File: src/rtl/bwn_frame_ctrl_if.sv
// Host sample stream into the frame controller and the registered sample stream out to FC1.
interface bwn_frame_ctrl_if #(
  parameter int D_WL = 16
);
  // A host beat transfers on a rising edge where s_valid and s_ready are both high.
  // The host holds s_valid/s_data until the transfer (clr and reset excepted).
  // dp_valid/dp_data is a push-only strobe with no backpressure.
  logic            s_valid;
  logic [D_WL-1:0] s_data;
  logic            s_ready;
  logic            dp_valid;
  logic [D_WL-1:0] dp_data;

  modport master (output s_valid, output s_data, input s_ready, input dp_valid, input dp_data);
  modport slave  (input s_valid, input s_data, output s_ready, output dp_valid, output dp_data);
endinterface

File: src/rtl/bwn_frame_ctrl.sv
// Frame sequencer for the four-layer binary-weight FC pipeline: admits one frame,
// generates every weight/BN ROM address with wrap, and latches the judge result.
module bwn_frame_ctrl #(
  parameter int INPUT_SIZE1 = 1274,
  parameter int INPUT_SIZE2 = 120,
  parameter int INPUT_SIZE3 = 80,
  parameter int INPUT_SIZE4 = 40,
  parameter int D_WL        = 16,
  parameter int AW          = 12,
  parameter int TIMEOUT     = 4095
) (
  input  logic          clk,
  input  logic          rst_n,
  input  logic          start,
  input  logic          clr,
  bwn_frame_ctrl_if.slave bus,
  input  logic          bn1_en,
  input  logic          bn2_en,
  input  logic          bn3_en,
  input  logic          fc2_en,
  input  logic          fc3_en,
  input  logic          fc4_en,
  output logic [AW-1:0] w1_addr,
  output logic [AW-1:0] w2_addr,
  output logic [AW-1:0] w3_addr,
  output logic [AW-1:0] w4_addr,
  output logic [AW-1:0] c1_addr,
  output logic [AW-1:0] c2_addr,
  output logic [AW-1:0] c3_addr,
  input  logic          res_valid,
  input  logic [1:0]    res_class,
  output logic          busy,
  output logic          done,
  output logic [1:0]    class_out,
  output logic [1:0]    err,
  output logic [1:0]    state_dbg
);
  typedef enum logic [1:0] {
    ST_IDLE = 2'd0,
    ST_LOAD = 2'd1,
    ST_WAIT = 2'd2,
    ST_DONE = 2'd3
  } state_e;

  // Counter order: w1, c1, w2, c2, w3, c3, w4 (BN depth of layer k equals FC depth of layer k+1).
  localparam int NCNT = 7;
  localparam logic [AW-1:0] LAST [NCNT] = '{
    AW'(INPUT_SIZE1 - 1), AW'(INPUT_SIZE2 - 1), AW'(INPUT_SIZE2 - 1),
    AW'(INPUT_SIZE3 - 1), AW'(INPUT_SIZE3 - 1), AW'(INPUT_SIZE4 - 1), AW'(INPUT_SIZE4 - 1)};
  localparam logic [15:0] TO_LIMIT = 16'(TIMEOUT);

  state_e          state_q, state_d;
  logic            s_ready_q, s_ready_d;
  logic            dp_valid_q, dp_valid_d;
  logic [D_WL-1:0] dp_data_q, dp_data_d;
  logic            done_q, done_d;
  logic            busy_q, busy_d;
  logic [1:0]      class_q, class_d;
  logic [1:0]      err_q, err_d;
  logic [15:0]     to_q, to_d;
  logic [AW-1:0]   cnt_q [NCNT];
  logic [AW-1:0]   cnt_d [NCNT];
  logic [AW-1:0]   w1_addr_q, w1_addr_d;
  logic [NCNT-1:0] strobe;
  logic            accept, layer_strobe, all_zero, clear_cnt;

  always_comb begin
    accept       = (state_q == ST_LOAD) && s_ready_q && bus.s_valid;
    strobe       = {fc4_en, bn3_en, fc3_en, bn2_en, fc2_en, bn1_en, accept};
    layer_strobe = |strobe[NCNT-1:1];
    all_zero     = 1'b1;
    for (int i = 0; i < NCNT; i++) begin
      cnt_d[i] = cnt_q[i];
      if (cnt_q[i] != '0) all_zero = 1'b0;
      if (strobe[i]) cnt_d[i] = (cnt_q[i] == LAST[i]) ? '0 : cnt_q[i] + AW'(1);
    end
    // w1 trails its counter by one cycle so it names the sample currently on dp_data.
    w1_addr_d  = cnt_q[0];
    state_d    = state_q;
    s_ready_d  = 1'b0;
    dp_valid_d = accept;
    dp_data_d  = accept ? bus.s_data : dp_data_q;
    done_d     = 1'b0;
    class_d    = class_q;
    err_d      = err_q;
    to_d       = '0;
    clear_cnt  = 1'b0;

    case (state_q)
      ST_IDLE: begin
        if (start) begin
          state_d   = ST_LOAD;
          s_ready_d = 1'b1;
          err_d     = 2'b00;
        end
        if (layer_strobe) err_d = 2'b11;
      end
      ST_LOAD: begin
        s_ready_d = 1'b1;
        if (accept && (cnt_q[0] == LAST[0])) begin
          state_d   = ST_WAIT;
          s_ready_d = 1'b0;
        end
      end
      ST_WAIT: begin
        if (res_valid) begin
          class_d = res_class;
          err_d   = all_zero ? 2'b00 : 2'b10;
          done_d  = 1'b1;
          state_d = ST_DONE;
        end else if (!layer_strobe) begin
          to_d = to_q + 16'd1;
          if (to_d == TO_LIMIT) begin
            err_d     = 2'b01;
            done_d    = 1'b1;
            state_d   = ST_IDLE;
            clear_cnt = 1'b1;
            to_d      = '0;
          end
        end
      end
      default: state_d = ST_IDLE;
    endcase

    if (clr) begin
      state_d    = ST_IDLE;
      s_ready_d  = 1'b0;
      dp_valid_d = 1'b0;
      done_d     = 1'b0;
      class_d    = class_q;
      err_d      = err_q;
      to_d       = '0;
      clear_cnt  = 1'b1;
    end
    if (clear_cnt) begin
      for (int i = 0; i < NCNT; i++) cnt_d[i] = '0;
      w1_addr_d = '0;
    end
    busy_d = (state_d == ST_LOAD) || (state_d == ST_WAIT);
  end

  always_ff @(posedge clk) begin
    if (!rst_n) begin
      state_q    <= ST_IDLE;
      s_ready_q  <= 1'b0;
      dp_valid_q <= 1'b0;
      dp_data_q  <= '0;
      done_q     <= 1'b0;
      busy_q     <= 1'b0;
      class_q    <= '0;
      err_q      <= '0;
      to_q       <= '0;
      cnt_q      <= '{default: '0};
      w1_addr_q  <= '0;
    end else begin
      state_q    <= state_d;
      s_ready_q  <= s_ready_d;
      dp_valid_q <= dp_valid_d;
      dp_data_q  <= dp_data_d;
      done_q     <= done_d;
      busy_q     <= busy_d;
      class_q    <= class_d;
      err_q      <= err_d;
      to_q       <= to_d;
      cnt_q      <= cnt_d;
      w1_addr_q  <= w1_addr_d;
    end
  end

  assign bus.s_ready  = s_ready_q;
  assign bus.dp_valid = dp_valid_q;
  assign bus.dp_data  = dp_data_q;
  assign w1_addr      = w1_addr_q;
  assign c1_addr      = cnt_q[1];
  assign w2_addr      = cnt_q[2];
  assign c2_addr      = cnt_q[3];
  assign w3_addr      = cnt_q[4];
  assign c3_addr      = cnt_q[5];
  assign w4_addr      = cnt_q[6];
  assign busy         = busy_q;
  assign done         = done_q;
  assign class_out    = class_q;
  assign err          = err_q;
  assign state_dbg    = state_q;
endmodule

File: src/flat_wrapper.sv
// flat-port wrapper written by rule: the top's interface ports become plain ports
module bwn_frame_ctrl_flat 
#(
  parameter int INPUT_SIZE1 = 1274,
  parameter int INPUT_SIZE2 = 120,
  parameter int INPUT_SIZE3 = 80,
  parameter int INPUT_SIZE4 = 40,
  parameter int D_WL        = 16,
  parameter int AW          = 12,
  parameter int TIMEOUT     = 4095
)
  (clk, rst_n, start, clr, bn1_en, bn2_en, bn3_en, fc2_en, fc3_en, fc4_en, w1_addr, w2_addr, w3_addr, w4_addr, c1_addr, c2_addr, c3_addr, res_valid, res_class, busy, done, class_out, err, state_dbg, bus_s_valid, bus_s_data, bus_s_ready, bus_dp_valid, bus_dp_data);
  bwn_frame_ctrl_if #(.D_WL(D_WL)) bus_i ();
  input  logic clk;
  input  logic rst_n;
  input  logic start;
  input  logic clr;
  input  logic bn1_en;
  input  logic bn2_en;
  input  logic bn3_en;
  input  logic fc2_en;
  input  logic fc3_en;
  input  logic fc4_en;
  output logic [AW-1:0] w1_addr;
  output logic [AW-1:0] w2_addr;
  output logic [AW-1:0] w3_addr;
  output logic [AW-1:0] w4_addr;
  output logic [AW-1:0] c1_addr;
  output logic [AW-1:0] c2_addr;
  output logic [AW-1:0] c3_addr;
  input  logic res_valid;
  input  logic [1:0] res_class;
  output logic busy;
  output logic done;
  output logic [1:0] class_out;
  output logic [1:0] err;
  output logic [1:0] state_dbg;
  input wire logic [$bits(bus_i.s_valid)-1:0] bus_s_valid;
  input wire logic [$bits(bus_i.s_data)-1:0] bus_s_data;
  output wire logic [$bits(bus_i.s_ready)-1:0] bus_s_ready;
  output wire logic [$bits(bus_i.dp_valid)-1:0] bus_dp_valid;
  output wire logic [$bits(bus_i.dp_data)-1:0] bus_dp_data;
  assign bus_i.s_valid = bus_s_valid;
  assign bus_i.s_data = bus_s_data;
  assign bus_s_ready = bus_i.s_ready;
  assign bus_dp_valid = bus_i.dp_valid;
  assign bus_dp_data = bus_i.dp_data;
  bwn_frame_ctrl #(.INPUT_SIZE1(INPUT_SIZE1), .INPUT_SIZE2(INPUT_SIZE2), .INPUT_SIZE3(INPUT_SIZE3), .INPUT_SIZE4(INPUT_SIZE4), .D_WL(D_WL), .AW(AW), .TIMEOUT(TIMEOUT)) u_core (.clk(clk), .rst_n(rst_n), .start(start), .clr(clr), .bus(bus_i), .bn1_en(bn1_en), .bn2_en(bn2_en), .bn3_en(bn3_en), .fc2_en(fc2_en), .fc3_en(fc3_en), .fc4_en(fc4_en), .w1_addr(w1_addr), .w2_addr(w2_addr), .w3_addr(w3_addr), .w4_addr(w4_addr), .c1_addr(c1_addr), .c2_addr(c2_addr), .c3_addr(c3_addr), .res_valid(res_valid), .res_class(res_class), .busy(busy), .done(done), .class_out(class_out), .err(err), .state_dbg(state_dbg));
endmodule
File: config.mk
export PLATFORM = ihp-sg13g2
export DESIGN_NAME = bwn_frame_ctrl_flat
export DESIGN_NICKNAME = d
export VERILOG_FILES = /design/src/rtl/bwn_frame_ctrl_if.sv /design/src/rtl/bwn_frame_ctrl.sv /design/src/flat_wrapper.sv
export SDC_FILE = /design/constraint.sdc
export NUM_CORES = 1
export LEC_CHECK = 0
export ABC_CLOCK_PERIOD_IN_PS = 3850
export BUFFER_PORTS_ARGS = -buffer_cell sg13g2_buf_2
export CORE_UTILIZATION = 61
export DETAILED_ROUTE_END_ITERATION = 12
export GPL_ROUTABILITY_DRIVEN = 0
export PLACE_DENSITY = 0.95
export SLEW_MARGIN = 15
export SYNTH_ARGS = -nofsm -noshare
export SYNTH_HDL_FRONTEND = slang
export SYNTH_SLANG_ARGS = --single-unit
File: constraint.sdc
create_clock -name clk -period 3.85 [get_ports clk]
set_input_delay 0.9625 -clock clk [delete_from_list [all_inputs] [get_ports clk]]
set_output_delay 0.9625 -clock clk [all_outputs]
set_load 0.1 [all_outputs]
* Word-level counts from Yosys, hierarchy flattened
Index checks and enable logic that the tools add are counted.
** Cells by class
- $add $sub $neg :: 8
- Multiply operators :: 0
- Divide/modulo/power cells :: 0
- Magnitude comparators :: 0
- Equal/unequal tests :: 15
- Shift operators :: 0
- Muxes and demuxes :: 37
- Bitwise gates (word level) :: 3
- Reduce and logical (&&, ||, !) cells :: 20
** Operators by type and width (number)
- $add A12 B1 Y12 const B :: 7
- $mux W12 :: 7
- $reduce_bool A12 Y1 :: 7
- $eq A12 B7 Y1 const B :: 4
- $eq A12 B6 Y1 const B :: 2
- $mux W2 :: 12
- $add A16 B1 Y16 const B :: 1
- $eq A16 B12 Y1 const B :: 1
- $mux W1 :: 15
- $eq A12 B11 Y1 const B :: 1
- $reduce_or A11 Y1 :: 1
- $ne A3 B2 Y1 const B :: 2
- $pmux W2 S3 :: 1
- $reduce_or A6 Y1 :: 1
- $reduce_and A5 Y1 :: 1
- $eq A2 B1 Y1 const B :: 2
- $eq A2 B2 Y1 const B :: 2
- $pmux W2 S2 :: 1
- $reduce_or A2 Y1 :: 2
- $logic_and A1 B1 Y1 :: 3
- $ne A3 B3 Y1 const B :: 1
- $not A1 Y1 :: 3
- $reduce_and A3 Y1 :: 1
- $reduce_or A3 Y1 :: 1
- 4 further kinds :: 4
** Storage, ports and cells
- Flip-flop bits (word level) :: 138
- Bits in latches :: 0
- Bits in writable memories :: 0
- Bits in read-only memories :: 0
- Input port bits :: 30
- Output and inout bits :: 110
- Word-level logic and storage cells :: 100
- Memories :: 0

* Depth between registers and ports, before layout
Gate-level depths: netlist (run 1).
- Depth after elaboration :: 11
- Depth in mapped cells :: 9
- Depth with buffers taken out :: 5

* Worst setup path after synthesis (run 1)
No wires, ideal clock.
- Path kind :: input to register
- Start point :: input port bn3_en
- End point :: register u_core.cnt_q, in the netlist u_core.c3_addr[0]
- Library setup time :: 118 ps
- Data arrival time :: 1886 ps
- Required time :: 3732 ps
- Setup slack :: 1846 ps
- Stages :: 9
- Path buffers :: 4
- Cell sequence :: nor4_1 -> and2_1 -> buf_2 -> nand3_1 -> o21ai_1 -> buf_8 -> buf_16 -> buf_8 -> nor2_1
** Between the ends
- Word-level cells in the longest chain between the ends :: 6
** RTL lines
- start, declared :: RTL line flat_wrapper.sv:20 : input logic bn3_en;
- $reduce_or A6 Y1 :: RTL line bwn_frame_ctrl.sv:70 : layer_strobe = |strobe[NCNT-1:1];
- $mux W1 :: RTL line bwn_frame_ctrl.sv:111 : end else if (!layer_strobe) begin
- $mux W1 :: RTL line bwn_frame_ctrl.sv:106 : if (res_valid) begin
- $mux W1 :: RTL line bwn_frame_ctrl.sv:89 : case (state_q)
- $mux W1 :: RTL line bwn_frame_ctrl.sv:125 : if (clr) begin
- $reduce_or A2 Y1 (no line)
- end signal, assigned :: RTL line bwn_frame_ctrl.sv:165 : cnt_q <= cnt_d;
- end, declared :: RTL line bwn_frame_ctrl.sv:61 : logic [AW-1:0] cnt_q [NCNT];
Parallel ways exist; a longest one is shown, timed or not.
A chain may end at the register's enable or synchronous reset.

* Final worst setup path (run 1)
- Start point :: input port fc4_en
- End point :: register u_core.cnt_q, in the netlist u_core.w3_addr[11]
** Between the ends
- Word-level cells in the longest chain between the ends :: 6
** RTL lines
- start, declared :: RTL line flat_wrapper.sv:23 : input logic fc4_en;
- $reduce_or A6 Y1 :: RTL line bwn_frame_ctrl.sv:70
- $mux W1 :: RTL line bwn_frame_ctrl.sv:111
- $mux W1 :: RTL line bwn_frame_ctrl.sv:106
- $mux W1 :: RTL line bwn_frame_ctrl.sv:89
- $mux W1 :: RTL line bwn_frame_ctrl.sv:125
- $reduce_or A2 Y1 (no line)
No other way between the ends.

==> flow_summary.rst, run 1 <==
.. list-table::
   :header-rows: 1

   * - Metric
     - Value
   * - Sum of negative setup slack
     - 0 ns
   * - Boundary pin count
     - 140
   * - Leak
     - 436.4 nW
   * - Type of the worst setup path
     - in2reg
   * - Vias per std cell
     - 5.766
   * - Run status
     - complete, but fails checks
   * - Worst slew margin relative to its limit
     - 82.44%
   * - Count of buffers from port buffering
     - 139
   * - Detailed placer's ending HPWL
     - 17.77 mm
   * - Master cell of the clock root buffer
     - sg13g2_buf_8
   * - Post-synthesis cell count
     - 767
   * - Setup-failing EPs final
     - 0
   * - Arrival time of the worst setup path
     - 2.69 ns
   * - Cell taking the most area after synthesis
     - sg13g2_dfrbpq_1
   * - Post-Route Skew
     - 0.01090 ns
   * - Ranking of synthesized cells by instance count
     - 138 x sg13g2_dfrbpq_1, 119 x sg13g2_nor2_1, 96 x sg13g2_buf_1, 43 x sg13g2_xor2_1, 40 x sg13g2_xnor2_1
   * - Post-CTS Repair Setup Buffers
     - 0
   * - Total congestion overflow
     - 0
   * - # hold bufs at CTS
     - 0
   * - Pin count of the biggest net entering global routing
     - 17
   * - Type of origin of the critical path
     - input pin
   * - Num CTS Buffers
     - 49
   * - Vias
     - 5818
   * - Via count of the first global-routing pass
     - 5732
   * - Max clock buf depth
     - 3
   * - Final critical-path required period
     - 2.451 ns
   * - TritonRoute pass-1 iters
     - 5
   * - Number of gates resized after cts
     - 0
   * - Width of the die
     - 181.3 um
   * - Tot GR Track Use
     - 10.82%
   * - Unrepaired setup endpoints after global routing
     - no
   * - Share of the clock period used by the worst path
     - 63.66%
   * - Die Span Y
     - 181.3 um
   * - Routed Antenna Nets
     - 0
   * - Standard cell core area
     - 20960 sq um
   * - Number of diodes
     - 0
   * - Final standard cell area without fillers
     - 15940 sq um
   * - Largest voltage drop on the vdd net
     - 3524 uV
   * - Post-synth design cell area
     - 13060 sq um
   * - Library cell with the highest instance count after synthesis
     - sg13g2_dfrbpq_1
   * - Cell variety after synth
     - 35
   * - Global-route wire length before repair
     - 40.87 mm
   * - Fraction of post-synthesis cell area in the top cell type by area
     - 51.77%
   * - Number of pins with negative max-slew slack in the final report
     - 0
   * - Highest attainable clock frequency
     - 408.0 MHz
   * - Primary flip-flop cell chosen by synthesis mapping
     - sg13g2_dfrbpq_1
   * - Start point of the worst min-delay path
     - u_core.cnt_q[79]$_SDFFE_PP0P_
   * - Register bit count reported by yosys
     - 138
   * - Number of placed instances, taps included
     - 950
   * - # Max-Cap Violations
     - 0
   * - Endpoint of the worst hold path
     - u_core.w1_addr[7]$_SDFF_PP0_
   * - Violations in the final reports
     - max-fanout violations
   * - Worst Max-Slew Pin Slew
     - 0.4402 ns
   * - Number of clock sinks
     - 138
   * - Area of the die
     - 32870 sq um
   * - Number of max-fanout violations in the final report
     - 1
   * - Ys Warns
     - 1
   * - Power per standard cell area
     - 240.3 nW/um^2
   * - Count of filler cells inserted in the layout
     - 796
   * - Endpoint class of the critical path
     - flop
   * - Worst-Skew Late Latency
     - 0.37 ns
   * - Final net count
     - 1031
   * - Portion of the post-synthesis area used by sequential elements
     - 51.77%
   * - Initial standard-cell utilization of the core
     - 62.30%
   * - Classification of the worst-slack hold path
     - reg2reg
   * - Hold Path Depth
     - 2
   * - TritonCTS clock tree
     - done
   * - Ranking of synthesized cells by area
     - sg13g2_dfrbpq_1 52%, sg13g2_nor2_1 6.6%, sg13g2_buf_1 5.3%, sg13g2_xor2_1 4.8%, sg13g2_xnor2_1 4.4%
   * - Register-to-Register Setup Slack
     - 1.81 ns
   * - Cell area after placement
     - 14380 sq um
   * - Crit Path Max Fanout
     - 8
   * - Reg2reg end
     - u_core.w3_addr[11]$_SDFFE_PP0P_
   * - WL final
     - 26.19 mm
   * - # H-tree levels
     - 5
   * - Synthesis-to-finish area growth
     - 22.05%
   * - Final hold violation count
     - 0
   * - Clock transition at the registers of the reported paths
     - 0.02 ns
   * - Std-Cell Rows
     - 38
   * - Average detailed-routed wire length per instance
     - 25.96 um
   * - Data required, critical path
     - 4.08 ns
   * - Post-route non-filler standard cell count
     - 1009
   * - Starting DRT DRC Count
     - 501
   * - Layout cell share with drive strength beyond 1
     - 19.33%
   * - Core Util, Final
     - 76.04%
   * - Avg Synthesized Cell Area
     - 17.03 sq um
   * - Startpoint of the most critical register-to-register path
     - u_core.to_q[8]$_SDFF_PP0_
   * - Drc violations
     - 0
   * - Tap Count
     - 0
   * - Worst R2R Path Depth
     - 8
   * - Number of antenna violations at the first check in global routing
     - 0
-- routing by layer --
layer | GRT usage [%] | vias up | wire length [um]
Metal1 | - | 2933 | -
Metal2 | 31.88 | 2649 | 15330
Metal3 | 13.33 | 236 | 9497
Metal4 | 0.3963 | 0 | 1365
Metal5 | 0 | - | 0
-- worst max-delay path by stage --
stage,to,startpoint
4_1_cts,u_core.w3_addr[11]$_SDFFE_PP0P_,fc4_en
5_1_grt,u_core.w3_addr[11]$_SDFFE_PP0P_,fc4_en
6_report,u_core.w3_addr[11]$_SDFFE_PP0P_,fc4_en
2_1_floorplan,u_core.c3_addr[0]$_SDFFE_PP0P_,bn3_en
3_5_place_dp,u_core.w3_addr[7]$_SDFFE_PP0P_,fc4_en
3_3_place_gp,u_core.w3_addr[10]$_SDFFE_PP0P_,fc4_en
-- registers in the layout, indices dropped and copies added, names as in the netlist, 12 cells and up --
| signal | cells |
|---|---|
| u_core.w3_addr | 12 |
| u_core.w4_addr | 12 |
| u_core.cnt_q | 12 |
| u_core.c1_addr | 12 |
| u_core.c3_addr | 12 |
| u_core.to_q | 16 |
| u_core.c2_addr | 12 |
| u_core.w1_addr | 12 |
| u_core.bus.dp_data | 16 |
| u_core.w2_addr | 12 |
-- report_power, final --
| part | internal [mW] | total [mW] | switching [mW] |
|---|---|---|---|
| Clock | 1.24 | 1.77 | 0.531 |
| Sequential | 1.95 | 1.96 | 0.00631 |
| Combinational | 0.0249 | 0.102 | 0.0773 |
| Total | 3.22 | 3.83 | 0.614 |
-- through the flow --
step,hold WS (ns),power [mW],setup slack [ns]
6_report,0.3351,3.830,1.399
5_1_grt,0.3697,3.911,1.223
4_1_cts,0.3313,3.826,1.427
3_5_place_dp,0.2905,2.069,1.129
3_3_place_gp,0.2914,2.067,1.157
2_1_floorplan,0.2740,2.053,1.846
-- kinds of logic after synthesis --
group                  after synthesis  synth area share [%]
multiplexers                        24                 3.335
other                                1               0.05558
XOR/XNOR                            83                 9.226
AND/OR/NAND/NOR                    340                 23.22
AO/OA/AOI/OAI                       37                 2.736
flip-flops                         138                 51.77
buffers and inverters              144                 9.657
-- placed cells by master (no fill, tap or decap), types with 33 or more instances in the layout --
cell type / instances
sg13g2_buf_2: 139
sg13g2_xor2_1: 43
sg13g2_nand2_1: 37
sg13g2_xnor2_1: 40
sg13g2_buf_8: 33
sg13g2_inv_1: 34
sg13g2_and2_1: 33
sg13g2_tiehi: 138
sg13g2_dfrbpq_1: 138
sg13g2_nor2_1: 119
-- worst max-delay path, stage by stage --
cell and delay (ns):
sg13g2_buf_2 0.10, sg13g2_nor4_1 0.20, sg13g2_and2_1 0.22, sg13g2_nand3_1 0.14
sg13g2_o21ai_1 0.33, sg13g2_buf_1 0.25, sg13g2_buf_1 0.18, sg13g2_buf_1 0.21
sg13g2_nor2_1 0.09
-- layout make-up --
class	instances	area, sq um	area share (%)
clock buffers	49	1504	9.438
repair buffers	166	1457	9.142
tie cells	138	1002	6.284
multi-input cells	484	5030	31.56
inverters	24	130.6	0.8197
flip-flops and latches	138	6760	42.42
clock inverters	10	54.43	0.3415
No activity file was read; power rests on OpenSTA's default activity.
==> run 2: changes to the inputs <==
--- a/config.mk
+++ b/config.mk
@@ -5,12 +5,12 @@
 export SDC_FILE = /design/constraint.sdc
 export NUM_CORES = 1
 export LEC_CHECK = 0
-export ABC_CLOCK_PERIOD_IN_PS = 3850
+export ABC_CLOCK_PERIOD_IN_PS = 2000
 export BUFFER_PORTS_ARGS = -buffer_cell sg13g2_buf_2
-export CORE_UTILIZATION = 61
+export CORE_UTILIZATION = 51
 export DETAILED_ROUTE_END_ITERATION = 12
 export GPL_ROUTABILITY_DRIVEN = 0
-export PLACE_DENSITY = 0.95
+export PLACE_DENSITY = 0.87
 export SLEW_MARGIN = 15
 export SYNTH_ARGS = -nofsm -noshare
 export SYNTH_HDL_FRONTEND = slang
==> constraint.sdc (replaced) <==
create_clock -name clk -period 2 [get_ports clk]
set_input_delay 0.5 -clock clk [delete_from_list [all_inputs] [get_ports clk]]
set_output_delay 0.5 -clock clk [all_outputs]
set_load 0.1 [all_outputs]
==> run 2 against run 1 <==
Effect of this change:
- the run still ends with max-fanout violations unresolved
- core utilization fell by 11 points
- critical endpoint is now u_core.cnt_q[77]$_SDFFE_PP0P_
- combinational power is 100% higher
- largest cell class unchanged
- worst setup slack got worse by 1.1 ns
- die area grew 16%
==> flow_summary.rst, run 2 (synthesized netlist as in run 1, its figures left out) <==
.. list-table::
   :header-rows: 1

   * - Metric
     - Value
   * - Master cell of the clock root buffer
     - sg13g2_buf_8
   * - Type of the worst setup path
     - reg2reg
   * - Num CTS Buffers
     - 49
   * - Top library cells by usage in the layout, fill and taps aside
     - 142 x sg13g2_buf_2, 138 x sg13g2_dfrbpq_1, 138 x sg13g2_tiehi, 119 x sg13g2_nor2_1, 43 x sg13g2_xor2_1
   * - Tot GR Track Use
     - 8.468%
   * - Sum of negative setup slack
     - 0 ns
   * - Slack of the critical path
     - 0.3346 ns
   * - Max clock buf depth
     - 3
   * - Total congestion overflow
     - 0
   * - Power per standard cell area
     - 457.0 nW/um^2
   * - Final critical-path required period
     - 1.665 ns
   * - Routed wire length on Metal4
     - 812 um
   * - Arrival time of the worst setup path
     - 1.90 ns
   * - Post-CTS Repair Setup Buffers
     - 0
   * - Count of filler cells inserted in the layout
     - 1155
   * - Data required, critical path
     - 2.24 ns
   * - Unrepaired setup endpoints after global routing
     - no
   * - Worst Max-Slew Pin Slew
     - 0.3851 ns
   * - Type of origin of the critical path
     - flop
   * - Count of buffers from port buffering
     - 139
   * - # Max-Cap Violations
     - 0
   * - Boundary pin count
     - 140
   * - Number of pins with negative max-slew slack in the final report
     - 0
   * - Detailed placer's ending HPWL
     - 18.13 mm
   * - Die Span Y
     - 195.0 um
   * - Vias per std cell
     - 5.321
   * - Worst R2R Path Depth
     - 8
   * - Highest attainable clock frequency
     - 600.5 MHz
   * - Reg2reg end
     - u_core.cnt_q[77]$_SDFFE_PP0P_
   * - Total power after layout
     - 7.351 mW
   * - # H-tree levels
     - 5
   * - Violations in the final reports
     - max-fanout violations
   * - Number of gates resized after cts
     - 0
   * - Drc violations
     - 0
   * - Starting DRT DRC Count
     - 342
   * - Setup-failing EPs final
     - 0
   * - WL final
     - 24.07 mm
   * - Leak
     - 649.8 nW
   * - Register-to-Register Setup Slack
     - 0.33 ns
   * - Pin count of the biggest net entering global routing
     - 17
   * - Run status
     - complete, but fails checks
   * - Area of the die
     - 38030 sq um
   * - Largest voltage drop on the vdd net
     - 9533 uV
   * - Layout cell share with drive strength beyond 1
     - 19.96%
   * - Metal2 layer wirelength in the final routing
     - 13.96 mm
   * - Worst-Skew Late Latency
     - 0.38 ns
   * - TritonRoute pass-1 iters
     - 4
   * - Worst setup startpoint
     - u_core.to_q[0]$_SDFF_PP0_
   * - Classification of the worst-slack hold path
     - reg2reg
   * - Crit Path Max Fanout
     - 8
   * - Vias
     - 5411
   * - Startpoint of the most critical register-to-register path
     - u_core.to_q[0]$_SDFF_PP0_
   * - Share of the clock period used by the worst path
     - 83.27%
   * - Synthesis-to-finish area growth
     - 23.16%
   * - Number of clock sinks
     - 138
   * - Clock transition at the registers of the reported paths
     - 0.02 ns
   * - Number of antenna violations at the first check in global routing
     - 0
   * - Tap Count
     - 0
   * - TritonCTS clock tree
     - done
   * - Initial standard-cell utilization of the core
     - 52.87%
   * - # hold bufs at CTS
     - 0
   * - Via count of the first global-routing pass
     - 5481
   * - Std-Cell Rows
     - 41
   * - Worst-case setup slack after placement
     - 0.2167 ns
   * - Length of routed Metal3 wiring
     - 9.294 mm
   * - Number of diodes
     - 0
   * - Average detailed-routed wire length per instance
     - 23.67 um
   * - Worst slew margin relative to its limit
     - 84.64%
   * - Endpoint class of the critical path
     - flop
   * - Leading cell type in the layout, fill and taps excluded
     - sg13g2_buf_2
   * - Routed Antenna Nets
     - 0
   * - Post-Route Skew
     - 0.02103 ns
   * - Global-route wire length before repair
     - 37.48 mm
   * - Standard cell core area
     - 24700 sq um
   * - Final net count
     - 1039
   * - Capture point of the worst path
     - u_core.cnt_q[77]$_SDFFE_PP0P_
   * - Number of max-fanout violations in the final report
     - 1
   * - Width of the die
     - 195.0 um
   * - Final hold violation count
     - 0
[run 2: power by group]
part	switching [mW]	internal (mW)
combinational	0.147	0.0580
clock	0.991	2.38
sequential	0.0120	3.76
total	1.15	6.20
[run 2: worst max-delay path, stage by stage (launching register included)]
cell and delay (ns):
sg13g2_dfrbpq_1 0.23, sg13g2_nand2b_1 0.17, sg13g2_nor4_2 0.16, sg13g2_nand4_1 0.28
sg13g2_o21ai_1 0.29, sg13g2_buf_8 0.15, sg13g2_buf_8 0.08, sg13g2_buf_1 0.10
sg13g2_nor3_1 0.06
[run 2: worst min path at each step]
| stage | startpoint | endpoint | slack (ns) | cells after the start |
|---|---|---|---|---|
| 2_1_floorplan | u_core.cnt_q[83]$_SDFFE_PP0P_ | u_core.w1_addr[11]$_SDFF_PP0_ | 0.27 | 2 |
| 3_3_place_gp | u_core.cnt_q[83]$_SDFFE_PP0P_ | u_core.w1_addr[11]$_SDFF_PP0_ | 0.30 | 2 |
| 3_5_place_dp | u_core.cnt_q[83]$_SDFFE_PP0P_ | u_core.w1_addr[11]$_SDFF_PP0_ | 0.30 | 2 |
| 4_1_cts | u_core.cnt_q[83]$_SDFFE_PP0P_ | u_core.w1_addr[11]$_SDFF_PP0_ | 0.31 | 2 |
| 5_1_grt | bn3_en | u_core.c3_addr[0]$_SDFFE_PP0P_ | 0.30 | 3 |
| 6_report | u_core.cnt_q[83]$_SDFFE_PP0P_ | u_core.w1_addr[11]$_SDFF_PP0_ | 0.31 | 2 |
[run 2: area by class of cell]
cell class / count / area [sq um] / area share (%)
sequential: 138 / 6760 / 42.04
multi-input combinational: 484 / 5030 / 31.27
timing repair buffer: 174 / 1602 / 9.962
clock buffer: 49 / 1504 / 9.352
tie: 138 / 1002 / 6.227
inverter: 24 / 130.6 / 0.8123
clock inverter: 10 / 54.43 / 0.3384
[run 2: per-layer routing]
| layer | GRT usage, % | vias up | share of wire (%) |
|---|---|---|---|
| Metal1 | - | 2937 | - |
| Metal3 | 11.65 | 102 | 39 |
| Metal2 | 23.43 | 2372 | 58 |
| Metal5 | 0 | - | 0 |
| Metal4 | 0.1733 | 0 | 3.4 |
[run 2: per-stage QoR]
step	utilization (%)	std cells	instance area [sq um]	hold WS, ns
final	65.12	1017	16080	0.3056
after global routing	65.12	1017	16080	0.2995
after CTS	65.12	1017	16080	0.3095
after detailed placement	58.81	958	14520	0.3032
after global placement	58.81	958	14520	0.2971
after floorplan	-	904	14050	0.2740
